This run uses the IHP SG13G2 PDK with a modified .lib file. The gates' delay, capacitance and power values were changed, so the results differ from those of the original IHP SG13G2. The other PDK files (.lef, .gds, wire RC) are unchanged.

File: src/rtl/multicycle_controller.sv
// multicycle_controller: sequencing FSM for the 8-bit-memory multicycle
// accumulator processor. It fetches two-byte instructions into the IR,
// decodes the opcode and strobes the datapath. Every memory access is
// guarded by a watchdog that stops the core if the access is never acknowledged.
//
//   state   | meaning
//   --------+-------------------------------------------------------------
//   FETCH_L | request IR high byte at PC
//   DECODE  | opcode valid; one-byte register ops execute here
//   FETCH_R | request IR low byte at PC (two-byte ops only)
//   EXEC    | JMP/JZ program-counter load, single cycle
//   MEM     | data access at IR addr field (LDA/STA/ADDM)
//   HALT    | stopped by HLT until reset
//   ERROR   | stopped by watchdog timeout until reset
module multicycle_controller #(
  parameter int unsigned TIMEOUT = 15,
  parameter int unsigned TW      = 8
) (
  input  logic       clk,
  input  logic       rst,
  input  logic [3:0] opcode,
  input  logic       zero,
  input  logic       mem_ack,
  output logic       mem_req,
  output logic       mem_we,
  output logic       addr_sel,
  output logic       ir_ldL,
  output logic       ir_ldR,
  output logic       pc_inc,
  output logic       pc_ld,
  output logic       acc_we,
  output logic       acc_wsel,
  output logic [1:0] alu_op,
  output logic       flag_ld,
  output logic       halted,
  output logic       bus_err
);

  typedef enum logic [2:0] {
    S_FETCH_L,
    S_DECODE,
    S_FETCH_R,
    S_EXEC,
    S_MEM,
    S_HALT,
    S_ERROR
  } state_t;

  localparam logic [3:0] OP_LDA  = 4'h0;
  localparam logic [3:0] OP_STA  = 4'h1;
  localparam logic [3:0] OP_JMP  = 4'h2;
  localparam logic [3:0] OP_JZ   = 4'h3;
  localparam logic [3:0] OP_ADDM = 4'h4;
  localparam logic [3:0] OP_MOV  = 4'hB;
  localparam logic [3:0] OP_HLT  = 4'hF;

  // The watchdog holds the number of earlier unacknowledged request cycles,
  // so the current cycle is the TIMEOUT-th one when it equals TIMEOUT-1.
  localparam logic [TW-1:0] WD_LAST = TW'(TIMEOUT - 1);

  state_t        state_q, state_d;
  logic [TW-1:0] wdog_q, wdog_d;
  logic          req_state;
  logic          stall;
  logic          wd_expire;

  assign req_state = (state_q == S_FETCH_L) || (state_q == S_FETCH_R) || (state_q == S_MEM);
  assign stall     = req_state && !mem_ack;
  // An ack in the final allowed cycle wins because stall requires !mem_ack.
  assign wd_expire = stall && (wdog_q == WD_LAST);

  // State and watchdog registers with synchronous reset.
  always_ff @(posedge clk) begin
    if (rst) begin
      state_q <= S_FETCH_L;
      wdog_q  <= '0;
    end else begin
      state_q <= state_d;
      wdog_q  <= wdog_d;
    end
  end

  // Next state: advance on ack, stay while stalled, trap on watchdog expiry.
  always_comb begin
    state_d = state_q;
    wdog_d  = '0;
    if (wd_expire) begin
      state_d = S_ERROR;
    end else if (stall) begin
      wdog_d = wdog_q + 1'b1;
    end else begin
      case (state_q)
        S_FETCH_L: state_d = S_DECODE;
        S_DECODE: begin
          if (!opcode[3])           state_d = S_FETCH_R;
          else if (opcode == OP_HLT) state_d = S_HALT;
          else                      state_d = S_FETCH_L;
        end
        S_FETCH_R: begin
          case (opcode)
            OP_JMP, OP_JZ:          state_d = S_EXEC;
            OP_LDA, OP_STA, OP_ADDM: state_d = S_MEM;
            default:                state_d = S_FETCH_L;
          endcase
        end
        S_EXEC:  state_d = S_FETCH_L;
        S_MEM:   state_d = S_FETCH_L;
        default: state_d = state_q;
      endcase
    end
  end

  // Output decode from state; load strobes are qualified by the ack and
  // everything is forced low while reset is asserted.
  always_comb begin
    mem_req  = 1'b0;
    mem_we   = 1'b0;
    addr_sel = 1'b0;
    ir_ldL   = 1'b0;
    ir_ldR   = 1'b0;
    pc_inc   = 1'b0;
    pc_ld    = 1'b0;
    acc_we   = 1'b0;
    acc_wsel = 1'b0;
    alu_op   = 2'b00;
    flag_ld  = 1'b0;
    halted   = 1'b0;
    bus_err  = 1'b0;
    if (!rst) begin
      case (state_q)
        S_FETCH_L: begin
          mem_req = 1'b1;
          ir_ldL  = mem_ack;
          pc_inc  = mem_ack;
        end
        S_FETCH_R: begin
          mem_req = 1'b1;
          ir_ldR  = mem_ack;
          pc_inc  = mem_ack;
        end
        S_DECODE: begin
          if (opcode[3] && (opcode[2] == 1'b0)) begin
            acc_we  = 1'b1;
            flag_ld = 1'b1;
            alu_op  = (opcode == OP_MOV) ? 2'b11 : opcode[1:0];
          end
        end
        S_EXEC: begin
          pc_ld = (opcode == OP_JMP) || ((opcode == OP_JZ) && zero);
        end
        S_MEM: begin
          mem_req  = 1'b1;
          addr_sel = 1'b1;
          mem_we   = (opcode == OP_STA);
          if (mem_ack && (opcode == OP_LDA)) begin
            acc_we   = 1'b1;
            acc_wsel = 1'b1;
            flag_ld  = 1'b1;
          end
          if (mem_ack && (opcode == OP_ADDM)) begin
            acc_we  = 1'b1;
            flag_ld = 1'b1;
          end
        end
        S_HALT:  halted  = 1'b1;
        S_ERROR: bus_err = 1'b1;
        default: ;
      endcase
    end
  end

endmodule

File: config.mk
export PLATFORM = ihp-sg13g2
export DESIGN_NAME = multicycle_controller
export DESIGN_NICKNAME = d
export VERILOG_FILES = /design/src/rtl/multicycle_controller.sv
export SDC_FILE = /design/constraint.sdc
export NUM_CORES = 1
export LEC_CHECK = 0
export BUFFER_PORTS_ARGS = -buffer_cell sg13g2_buf_2
export CORE_AREA = 18 18 81 84
export CTS_CLUSTER_SIZE = 8
export DETAILED_ROUTE_END_ITERATION = 12
export DIE_AREA = 0 0 99 102
export LIB_FILES = /design/modified/sg13g2_stdcell_typ_1p20V_25C.lib
export PLACE_DENSITY = 0.6
export SLEW_MARGIN = 20
export SYNTH_ARGS = -nofsm -noshare
export SYNTH_HDL_FRONTEND = slang
export SYNTH_SLANG_ARGS = --single-unit
File: constraint.sdc
create_clock -name clk -period 1.9 [get_ports clk]
set_input_delay 0.19 -clock clk [delete_from_list [all_inputs] [get_ports clk]]
set_output_delay 0.19 -clock clk [all_outputs]
set_load 0.02 [all_outputs]
File: ihp-sg13g2_excerpts/config.mk
# Some lines of ihp-sg13g2/config.mk
# A value set with ?= is a default, which the design's own settings replace.
export DONT_USE_CELLS += \
sg13g2_lgcp_1 \
sg13g2_sighold \
sg13g2_slgcp_1 \
sg13g2_dfrbp_2
export CORE_MARGIN ?= 17.5
export PLACE_DENSITY ?= 0.65
export MIN_ROUTING_LAYER    ?= Metal2
export MAX_ROUTING_LAYER    ?= Metal5
File: ihp-sg13g2_excerpts/tech.lef
# Some lines of ihp-sg13g2/lef/sg13g2_tech.lef
LAYER Metal1
  TYPE ROUTING ;
  DIRECTION HORIZONTAL ;
  PITCH 0.42 ;
  WIDTH 0.16 ;
END Metal1
LAYER Metal2
  TYPE ROUTING ;
  DIRECTION VERTICAL ;
  PITCH 0.48 ;
  WIDTH 0.20 ;
END Metal2
LAYER Metal3
  TYPE ROUTING ;
  DIRECTION HORIZONTAL ;
  PITCH 0.42 ;
  WIDTH 0.20 ;
END Metal3
LAYER Metal4
  TYPE ROUTING ;
  DIRECTION VERTICAL ;
  PITCH 0.48 ;
  WIDTH 0.20 ;
END Metal4
LAYER Metal5
  TYPE ROUTING ;
  DIRECTION HORIZONTAL ;
  PITCH 0.42 ;
  WIDTH 0.20 ;
END Metal5
# Some lines of ihp-sg13g2/lef/sg13g2_stdcell.lef
SITE CoreSite
  CLASS CORE ;
  SIZE 0.48 BY 3.78 ;
END CoreSite
File: ihp-sg13g2_excerpts/setRC.tcl
# Some lines of ihp-sg13g2/setRC.tcl
# Resistance in kohm and capacitance in pF, per um of wire. Final timing uses extracted values instead.
set_layer_rc -layer Metal2 -resistance 2.53519E-03 -capacitance 1.69121E-04
set_layer_rc -layer Metal3 -resistance 1.54329E-03 -capacitance 1.82832E-04
set_layer_rc -layer Metal4 -resistance 6.31424E-04 -capacitance 1.66454E-04
set_layer_rc -layer Metal5 -resistance 6.84051E-04 -capacitance 8.57431E-05
set_wire_rc -signal -resistance 2.07259E-03 -capacitance 1.73072E-04
set_wire_rc -clock -resistance 2.48603E-03 -capacitance 1.44812E-04
File: ihp-sg13g2_excerpts/modified/cells.lib
/* modified .lib (not the original values) */
/* An excerpt, not the whole library; the values are the modified ones that the flow read. It holds,
   for a selection of cell families, the type with the most instances after synthesis of run 1. Some
   cells of the worst setup path after layout of run 1 are included. Delay tables are given for some
   arcs of that path, cut to the rows and columns near its slews and loads. The other tables are
   samples, cut to their first index points. Other cells, attributes and tables are omitted. */
/* /design/modified/sg13g2_stdcell_typ_1p20V_25C.lib (modified) */
library (sg13g2_stdcell_typ_1p20V_25C) {
  delay_model : table_lookup;
  capacitive_load_unit (1,pf);
  leakage_power_unit : "1pW";
  time_unit : "1ns";
  voltage_unit : "1V";
  nom_voltage : 1.2;
  power_lut_template (POWER_7x7ds1) {
    variable_1 : input_transition_time;
    variable_2 : total_output_net_capacitance;
  }
  lu_table_template (TIMING_DELAY_7x7ds1) {
    variable_1 : input_net_transition;
    variable_2 : total_output_net_capacitance;
  }
  power_lut_template (passive_POWER_7x1ds1) {
    variable_1 : input_transition_time;
  }
  cell (sg13g2_a21oi_1) {
    area : 9.072;
    cell_leakage_power : 139.662;
    pin (Y) {
      direction : "output";
      function : "!((A1*A2)+B1)";
      timing () {
        related_pin : "A1";
        timing_sense : negative_unate;
        timing_type : combinational;
        cell_rise (TIMING_DELAY_7x7ds1) {
          index_1 ("0.0186, 0.0966");
          index_2 ("0.001, 0.0234, 0.039");
          values ( \
            "0.0422192, 0.160833, 0.241862", \
            "0.065383, 0.190046, 0.271457" \
          );
        }
      }
    }
    pin (A1) {
      direction : "input";
      capacitance : 0.00250155;
    }
    pin (A2) {
      direction : "input";
      capacitance : 0.00253108;
    }
    pin (B1) {
      direction : "input";
      capacitance : 0.00238898;
    }
  }
  cell (sg13g2_and4_1) {
    area : 14.5152;
    cell_leakage_power : 170.138;
    pin (X) {
      direction : "output";
      function : "(A*B*C*D)";
      timing () {
        related_pin : "A";
        timing_sense : positive_unate;
        timing_type : combinational;
        cell_rise (TIMING_DELAY_7x7ds1) {
          index_1 ("0.0186, 0.0966, 0.174");
          index_2 ("0.001, 0.0234");
          values ( \
            "0.0807859, 0.139621", \
            "0.102141, 0.161463", \
            "0.119582, 0.179555" \
          );
        }
      }
    }
    pin (A) {
      direction : "input";
      capacitance : 0.00260675;
    }
    pin (B) {
      direction : "input";
      capacitance : 0.00274537;
    }
    pin (C) {
      direction : "input";
      capacitance : 0.00274031;
    }
    pin (D) {
      direction : "input";
      capacitance : 0.00274907;
    }
  }
  cell (sg13g2_buf_2) {
    area : 9.072;
    cell_leakage_power : 152.498;
    pin (X) {
      direction : "output";
      function : "A";
      timing () {
        related_pin : "A";
        timing_sense : positive_unate;
        timing_type : combinational;
        cell_rise (TIMING_DELAY_7x7ds1) {
          index_1 ("0.0186, 0.0966, 0.174");
          index_2 ("0.001, 0.0468");
          values ( \
            "0.0347623, 0.0782452", \
            "0.0579752, 0.102128", \
            "0.0729945, 0.118066" \
          );
        }
      }
    }
    pin (A) {
      direction : "input";
      capacitance : 0.00272403;
    }
  }
  cell (sg13g2_dfrbpq_1) {
    area : 48.9888;
    cell_leakage_power : 423.728;
    pin (Q) {
      direction : "output";
      function : "IQ";
      timing () {
        related_pin : "CLK";
        timing_sense : non_unate;
        timing_type : rising_edge;
        cell_fall (TIMING_DELAY_7x7ds1) {
          index_1 ("0.0186, 0.0966");
          index_2 ("0.0234, 0.039, 0.0648");
          values ( \
            "0.184024, 0.214483, 0.264756", \
            "0.217231, 0.247811, 0.298057" \
          );
        }
      }
    }
    pin (CLK) {
      direction : "input";
      capacitance : 0.00288047;
      internal_power () {
        rise_power (passive_POWER_7x1ds1) {
          index_1 ("0.0186, 0.0966");
          values ( \
            "0.0183377, 0.0176964" \
          );
        }
      }
    }
    pin (D) {
      direction : "input";
      capacitance : 0.0014764;
    }
    pin (RESET_B) {
      direction : "input";
      capacitance : 0.00529013;
    }
    ff (IQ,IQN) {
      clear : "RESET_B'";
      clocked_on : "CLK";
      next_state : "D";
    }
  }
  cell (sg13g2_inv_1) {
    area : 5.4432;
    cell_leakage_power : 42.2121;
    pin (Y) {
      direction : "output";
      function : "!(A)";
      timing () {
        related_pin : "A";
        timing_sense : negative_unate;
        timing_type : combinational;
        cell_rise (TIMING_DELAY_7x7ds1) {
          index_1 ("0.0186, 0.0966");
          index_2 ("0.001, 0.0234");
          values ( \
            "0.0183026, 0.0755582", \
            "0.0354517, 0.113367" \
          );
        }
      }
    }
    pin (A) {
      direction : "input";
      capacitance : 0.00263805;
    }
  }
  cell (sg13g2_nand2b_1) {
    area : 9.072;
    cell_leakage_power : 144.052;
    pin (Y) {
      direction : "output";
      function : "!(!A_N*B)";
    }
    pin (A_N) {
      direction : "input";
      capacitance : 0.00262335;
    }
    pin (B) {
      direction : "input";
      capacitance : 0.00353968;
    }
  }
  cell (sg13g2_nand3_1) {
    area : 9.072;
    pin (Y) {
      direction : "output";
      function : "!(A*B*C)";
      timing () {
        related_pin : "C";
        timing_sense : negative_unate;
        timing_type : combinational;
        cell_fall (TIMING_DELAY_7x7ds1) {
          index_1 ("0.0186, 0.0966, 0.174");
          index_2 ("0.001, 0.0234, 0.039");
          values ( \
            "0.0354337, 0.119358, 0.176975", \
            "0.0513936, 0.138733, 0.196658", \
            "0.0619312, 0.155113, 0.213802" \
          );
        }
      }
    }
    pin (A) {
      direction : "input";
      capacitance : 0.00336933;
    }
    pin (B) {
      direction : "input";
      capacitance : 0.0035211;
    }
    pin (C) {
      direction : "input";
      capacitance : 0.00348563;
    }
  }
  cell (sg13g2_nor2_1) {
    area : 7.2576;
    cell_leakage_power : 79.6066;
    pin (Y) {
      direction : "output";
      function : "!(A+B)";
      internal_power () {
        related_pin : "B";
        rise_power (POWER_7x7ds1) {
          index_1 ("0.0186, 0.0966");
          index_2 ("0.001, 0.0234");
          values ( \
            "0.00229732, 0.00272701", \
            "0.00221153, 0.00246651" \
          );
        }
      }
    }
    pin (A) {
      direction : "input";
      capacitance : 0.00288865;
    }
    pin (B) {
      direction : "input";
      capacitance : 0.00277311;
    }
  }
  cell (sg13g2_nor2_2) {
    area : 10.8864;
    pin (Y) {
      direction : "output";
      function : "!(A+B)";
      timing () {
        related_pin : "A";
        timing_sense : negative_unate;
        timing_type : combinational;
        cell_rise (TIMING_DELAY_7x7ds1) {
          index_1 ("0.0186, 0.0966");
          index_2 ("0.001, 0.0234");
          values ( \
            "0.0346672, 0.0934586", \
            "0.0552007, 0.12047" \
          );
        }
      }
    }
    pin (A) {
      direction : "input";
      capacitance : 0.00551315;
    }
    pin (B) {
      direction : "input";
      capacitance : 0.0053241;
    }
  }
  cell (sg13g2_nor3_1) {
    area : 9.072;
    pin (Y) {
      direction : "output";
      function : "!(A+B+C)";
      timing () {
        related_pin : "C";
        timing_sense : negative_unate;
        timing_type : combinational;
        cell_rise (TIMING_DELAY_7x7ds1) {
          index_1 ("0.0186, 0.0966");
          index_2 ("0.001, 0.0234");
          values ( \
            "0.0483736, 0.225195", \
            "0.0703366, 0.251082" \
          );
        }
      }
    }
    pin (A) {
      direction : "input";
      capacitance : 0.00286043;
    }
    pin (B) {
      direction : "input";
      capacitance : 0.00287115;
    }
    pin (C) {
      direction : "input";
      capacitance : 0.00275382;
    }
  }
  cell (sg13g2_o21ai_1) {
    area : 9.072;
    cell_leakage_power : 83.5824;
    pin (Y) {
      direction : "output";
      function : "!((A1+A2)*B1)";
      timing () {
        related_pin : "A1";
        timing_sense : negative_unate;
        timing_type : combinational;
        cell_rise (TIMING_DELAY_7x7ds1) {
          index_1 ("0.0186, 0.0966");
          index_2 ("0.001, 0.0234, 0.039");
          values ( \
            "0.0327523, 0.109577, 0.162182", \
            "0.0467207, 0.125456, 0.178199" \
          );
        }
      }
    }
    pin (A1) {
      direction : "input";
      capacitance : 0.00320297;
    }
    pin (A2) {
      direction : "input";
      capacitance : 0.00317357;
    }
    pin (B1) {
      direction : "input";
      capacitance : 0.00304915;
    }
  }
  cell (sg13g2_or2_1) {
    area : 9.072;
    pin (X) {
      direction : "output";
      function : "(A+B)";
      timing () {
        related_pin : "A";
        timing_sense : positive_unate;
        timing_type : combinational;
        cell_fall (TIMING_DELAY_7x7ds1) {
          index_1 ("0.0966, 0.174");
          index_2 ("0.0234, 0.039");
          values ( \
            "0.133166, 0.158769", \
            "0.148921, 0.17472" \
          );
        }
      }
    }
    pin (A) {
      direction : "input";
      capacitance : 0.00190094;
    }
    pin (B) {
      direction : "input";
      capacitance : 0.00176878;
    }
  }
  cell (sg13g2_or4_1) {
    area : 14.5152;
    cell_leakage_power : 76.9476;
    pin (X) {
      direction : "output";
      function : "(A+B+C+D)";
    }
    pin (A) {
      direction : "input";
      capacitance : 0.00199264;
    }
    pin (B) {
      direction : "input";
      capacitance : 0.00192281;
    }
    pin (C) {
      direction : "input";
      capacitance : 0.00189758;
    }
    pin (D) {
      direction : "input";
      capacitance : 0.00183436;
    }
  }
  cell (sg13g2_tiehi) {
    area : 7.2576;
    cell_leakage_power : 50.5175;
    pin (L_HI) {
      direction : "output";
      function : "1";
    }
  }
  cell (sg13g2_xor2_1) {
    area : 14.5152;
    cell_leakage_power : 109.042;
    pin (X) {
      direction : "output";
      function : "(A^B)";
      timing () {
        related_pin : "A";
        timing_sense : non_unate;
        timing_type : combinational;
        cell_rise (TIMING_DELAY_7x7ds1) {
          index_1 ("0.0186, 0.0966");
          index_2 ("0.001, 0.0234, 0.039");
          values ( \
            "0.0505045, 0.163974, 0.241688", \
            "0.0751121, 0.19244, 0.270407" \
          );
        }
      }
      internal_power () {
        related_pin : "B";
        rise_power (POWER_7x7ds1) {
          index_1 ("0.0186, 0.0966, 0.174");
          index_2 ("0.001, 0.0234");
          values ( \
            "0.0120971, 0.0113843", \
            "0.0109108, 0.0108163", \
            "0.0106458, 0.0106819" \
          );
        }
      }
    }
    pin (A) {
      direction : "input";
      capacitance : 0.0064347;
    }
    pin (B) {
      direction : "input";
      capacitance : 0.00575188;
    }
  }
}
Results with the modified .lib:
# ---- Cells and area after synthesis of run 1, for the excerpt's cell types
# cell count area_um2
set synth_cells_by_type {}
lappend synth_cells_by_type {nor2_1 15 108.9}
lappend synth_cells_by_type {dfrbpq_1 11 538.9}
lappend synth_cells_by_type {nor3_1 7 63.5}
lappend synth_cells_by_type {nand2b_1 6 54.4}
lappend synth_cells_by_type {xor2_1 5 72.6}
lappend synth_cells_by_type {inv_1 5 27.2}
lappend synth_cells_by_type {and4_1 3 43.5}
lappend synth_cells_by_type {nand3_1 3 27.2}
lappend synth_cells_by_type {o21ai_1 3 27.2}
lappend synth_cells_by_type {a21oi_1 2 18.1}
lappend synth_cells_by_type {buf_2 2 18.1}
lappend synth_cells_by_type {or4_1 1 14.5}
lappend synth_cells_by_type {nor2_2 1 10.9}
lappend synth_cells_by_type {or2_1 1 9.1}
lappend synth_cells_by_type {tiehi 1 7.3}
lappend synth_cells_by_type {{types not in the excerpt (13)} 26 301.2}
lappend synth_cells_by_type {{all cells} 92 1342.6}

# ---- Worst setup path after layout of run 1, arc by arc
# With extracted wires. A load is pins plus wire; the timer also models wire resistance, so a delay can differ from the table's value at that load.
dict set report layout_path_start {
  kind {register to output}
  launch_clk_at_ns 0.0950
}
# cell pins edges wire_delay_in_ns in_slew_ns load_pF arc_delay_ns
set layout_arcs {}
lappend layout_arcs {dfrbpq_1 {CLK to Q} {rise to fall} 0.0000 0.0368 0.0369 0.2179}
lappend layout_arcs {or2_1 {A to X} {fall to fall} 0.0004 0.1040 0.0248 0.1368}
lappend layout_arcs {nor2_2 {A to Y} {fall to rise} 0.0001 0.0634 0.0084 0.0671}
lappend layout_arcs {nand3_1 {C to Y} {rise to fall} 0.0001 0.0483 0.0111 0.0800}
lappend layout_arcs {nor3_1 {C to Y} {fall to rise} 0.0001 0.0714 0.0037 0.0849}
lappend layout_arcs {buf_2 {A to X} {rise to rise} 0.0000 0.0804 0.0230 0.0741}
dict set report layout_capture {
  t_arrival_ns 0.7569
  t_required_ns 1.7100
  setup_slack_ns 0.9531
}

Results with the modified .lib:
==> impl_metrics.toml, run 1 <==
[outcome]
outcome = "finished, final reports clean"

[clocking]
cts.sinks = 11
postCtsSetupBuffers = 0
post_cts_resize_count = 0
numCtsBuffers = 3
cts_root_buf = "buf_2"
clk_path_buf_depth = 2
clk_latency_ps = 100
cts_tree = "built"
hold_buffers = 0
ctsHtreeMaxLevel = 1
clk_pin_slew_ps = 40

[layout]
layout_common_cells = "buf_2 (25), nor2_1 (15), dfrbpq_1 (11), tiehi (11), nor3_1 (7)"
nets = 135
area_growth_syn_to_layout_pct = 20.3
n_antenna_cell = 0
utilization = 0.403
fin_cells = 126
final_common_cell = "buf_2"
drive_above_1_share = 0.230

[synth]
synthFlopType = "dfrbpq_1"
postSynthCellCount = 92
synth_top_area_frac = 0.401
ys_warn_count = 1
synth_area_leaders = "dfrbpq_1 (40%), nor2_1 (8.1%), xor2_1 (5.4%)"
yosysUniqueCellTypes = 28
synth_area_leader_cell = "dfrbpq_1"
syn_avg_cell_area_um2 = 14.6
ys_seq_area_frac = 0.401
netlist_area_um2 = 1340
synth_seq_cells = 11

[worst_setup_path]
startpoint_type = "flip-flop"
end_kind = "primary output"
critPathKind = "flip-flop to primary output"
crit_fanout = 8
crit_required_ps = 1710
arrival_ps = 760

[pwr]
power.density_nw_per_um2 = 418
power_leakage_uw = 0.135
ir_worst_vdd_v = 0.00237

[detailed_routing]
remaining_drc_errors = 0
finalWirelength_um = 2500
avgRoutedWirePerCell_um = 19.9
ant_nets = 0
drt_iter0_drc = 31
num_vias = 682
firstDrtPassIters = 3
routed_via_density = 5.41

[global_route]
grt_overflow = 0
grt_pass1_vias = 689
antenna_found_initial = 0
grt_usage = 0.0356
grt_max_degree = 9
grt_pass1_wl_um = 4010

[timing]
tns_ps = 0
fin_skew_ps = 0.289
hold_violations = 0
setup_viol = 0
drv_fanout = 0
rsz0062_at_grt = "no"
finalCritPeriodShare = 0.498
fin_ws_ps = 953
maxSlewHeadroom = 0.945
final_max_slew_viol_count = 0
tightest_slew_ps = 137
fin_crit_ps = 947
fmax_mhz = 1060

[die]
die_h_um = 102
core_um2 = 4010
n_tap_cell = 0
die_w_um = 99
initial_core_util = 0.335
io_pins = 22
core.rowCount = 17
dieArea_um2 = 10100

[place]
placed_cells = 122
hpwl_um = 2110
pre_cts_ws_ps = 1060
place_congestion = 0.444
portBuffers = 21

[run]
cap_viol_max_count = 0

[min_path]
hold_class = "input port to flip-flop"
final cells by class:
cell class / instances / area, um^2
fill: 255 / 2400
multi-input combinational: 71 / 720
inverter: 5 / 27.2
clock buffer: 4 / 36.3
timing repair buffer: 24 / 212
sequential: 11 / 539
tie: 11 / 79.8
state kept, by name (all words and copies together), names as in the netlist:
name,cells
state_q,3
wdog_q,8
power by group:
part / internal [uW] / total (uW) / switching, uW
registers: 529 / 534 / 4.55
logic: 22.4 / 50.0 / 27.6
clock network: 46.2 / 91.0 / 44.7
cell usage after synthesis, types with 3 or more instances:
cell type,number
nor2_1,15
dfrbpq_1,11
nor3_1,7
nand2b_1,6
inv_1,5
nand2_1,5
xor2_1,5
nor2b_1,4
and4_1,3
nand3_1,3
nor4_1,3
o21ai_1,3
cells by family (layout without fill, tap and decap cells):
family                 count (synthesis)  after routing  share of synthesized area
flip-flops                            11             11                      0.401
XOR/XNOR                               7              7                     0.0757
buffers and inverters                  9             33                     0.0568
AO/OA/AOI/OAI                          7              7                     0.0527
other                                  1             11                    0.00541
AND/OR/NAND/NOR                       57             57                      0.408
critical path, cell delays in order, from the launching register on:
cell	delay, ps
dfrbpq_1	220
or2_1	140
nor2_2	70
nand3_1	80
nor3_1	80
buf_2	70
worst paths after layout:
kind | cells past startpoint | start | end | slack [ps]
hold / removal | 3 | rst | state_q[0] | 280
setup / recovery | 5 | state_q[0] | mem_we | 950
setup reg to reg | 3 | state_q[0] | wdog_q[3] | 1130
hold reg to reg | 1 | wdog_q[0] | wdog_q[0] | 290
metal layers:
layer / vias to the layer above / global-route usage / wire [um]
Metal4: 0 / 0 / 26
Metal2: 299 / 0.0936 / 1370
Metal1: 379 / - / -
Metal3: 4 / 0.0528 / 1110
Metal5: - / 0 / 0
per-stage QoR:
stage	hold slack [ps]	area [um^2]	total power (uW)
final	284	1610	675
after global placement	286	1580	588
after floorplan	237	1420	573
after CTS	280	1610	679
after global routing	290	1610	696
after detailed placement	292	1580	589
(Power assumes the default switching activity.)
==> run 2, diff against run 1 <==
- clock period: 1.9 -> 1 ns (I/O delays scaled with it)
Results with the modified .lib:
==> impl_metrics.toml, run 2 (same netlist as run 1, synthesis figures left out) <==
[outcome]
outcome = "finished, final reports clean"

[place]
hpwl_um = 2060
place_congestion = 0.436
dpl-instance-area_um2 = 1580
portBuffers = 21

[global_route]
antenna_found_initial = 0
grt_pass1_vias = 687
grt_overflow = 0
grt_pass1_wl_um = 3950
grt_usage = 0.0343
grt_max_degree = 9

[clocking]
cts_root_buf = "buf_2"
clk_path_buf_depth = 2
numCtsBuffers = 3
post_cts_resize_count = 0
postCtsSetupBuffers = 0
cts.sinks = 11
hold_buffers = 0
cts_tree = "built"
clk_pin_slew_ps = 40
clk_latency_ps = 100
ctsHtreeMaxLevel = 1

[detailed_routing]
ant_nets = 0
firstDrtPassIters = 4
routed_via_density = 5.48
drt_iter0_drc = 50
finalWirelength_um = 2460
avgRoutedWirePerCell_um = 19.5
num_vias = 690
remaining_drc_errors = 0

[min_path]
hold_depth = 4
hold_class = "input port to flip-flop"
whs_endpoint = "state_q[0]"
worstHoldStart = "opcode[3]"

[layout]
design_area_um2 = 1610
largest_reg_flops = 8
nets = 135
area_growth_syn_to_layout_pct = 20.3
n_antenna_cell = 0
largest_register = "wdog_q"
reg_top3 = "wdog_q x8, state_q x3"
layout_common_cells = "buf_2 (25), nor2_1 (15), dfrbpq_1 (11), tiehi (11), nor3_1 (7)"
drive_above_1_share = 0.230
final_common_cell = "buf_2"

[die]
n_tap_cell = 0
io_pins = 22
core_um2 = 4010
core.rowCount = 17
initial_core_util = 0.335
die_h_um = 102
die_w_um = 99
dieArea_um2 = 10100

[worst_setup_path]
arrival_ps = 770
crit_required_ps = 900
crit_family = "simple AND/OR/NAND/NOR gates"
r2r_setup_slack_ps = 250
path_depth = 6
end_kind = "primary output"
critical_path.cell_chain = "buf_1, nand2b_2, nor4_1, inv_1, nor2_1, buf_2"
slowest_delay_ps = 180
rr_endpoint = "wdog_q[3]"
crit_fanout = 5
crit_buf_inv = 3
timing.rr.start = "wdog_q[4]"
critPathKind = "flip-flop to primary output"
startpoint_type = "flip-flop"
rr_worst_depth = 4
slowest_stage = "dfrbpq_1"

[timing]
hold_violations = 0
hold_ws_ps = 186
fin_skew_ps = 4.26
rsz0062_at_grt = "no"
maxSlewHeadroom = 0.948
tightest_slew_ps = 131
fmax_mhz = 1150
tns_ps = 0
final_max_slew_viol_count = 0
setup_viol = 0
fin_crit_ps = 870
finalCritPeriodShare = 0.870
drv_fanout = 0

[pwr]
power_leakage_uw = 0.133
ir_worst_vdd_v = 0.00261
power.density_nw_per_um2 = 796

[run]
cap_viol_max_count = 0
run 2: cell counts in the layout (fill, tap and decap cells not counted):
Identical to the previous run, type by type.
run 2: layout make-up:
| type | count | area (um^2) |
|---|---|---|
| Clock buffer | 4 | 36.3 |
| Fill cell | 268 | 2400 |
| Inverter | 5 | 27.2 |
| Multi-Input combinational cell | 71 | 720 |
| Sequential cell | 11 | 539 |
| Tie cell | 11 | 79.8 |
| Timing Repair Buffer | 24 | 212 |
run 2: per-layer routing:
metal / vias to the layer above / global-route usage / wire (um) / share of wire
Metal4: 0 / 0 / 36 / 0.015
Metal1: 378 / - / - / -
Metal3: 10 / 0.0535 / 1110 / 0.45
Metal5: - / 0 / 0 / 0
Metal2: 302 / 0.0870 / 1310 / 0.53
run 2: power by group:
group / switching, uW / total, uW / internal, uW
logic: 52.0 / 94.5 / 42.4
clock network: 89.2 / 177 / 87.9
registers: 9.16 / 1010 / 1000
run 2: worst min-delay path: cells and delay by family:
kind / cells / cell delay [ps]
AO/OA/AOI/OAI: 2 / 80
buffers and inverters: 1 / 50
AND/OR/NAND/NOR: 1 / 20
run 2: per-stage QoR:
stage | std cells | power (uW) | worst slack (ps) | util
after floorplan | 102 | 1090 | 195 | -
after global placement | 122 | 1120 | 246 | 0.394
after detailed placement | 122 | 1120 | 250 | 0.394
after CTS | 126 | 1290 | 140 | 0.403
after global routing | 126 | 1320 | 63.4 | 0.403
final | 126 | 1290 | 130 | 0.403
run 2: worst max-delay path by stage:
stage / start / slack, ps / to
finish: state_q[2] / 130 / alu_op[0]
global route: state_q[0] / 60 / acc_wsel
CTS: state_q[2] / 140 / alu_op[0]
detailed placement: wdog_q[4] / 250 / wdog_q[3]
global placement: wdog_q[4] / 250 / wdog_q[1]
floorplan: state_q[0] / 190 / acc_wsel
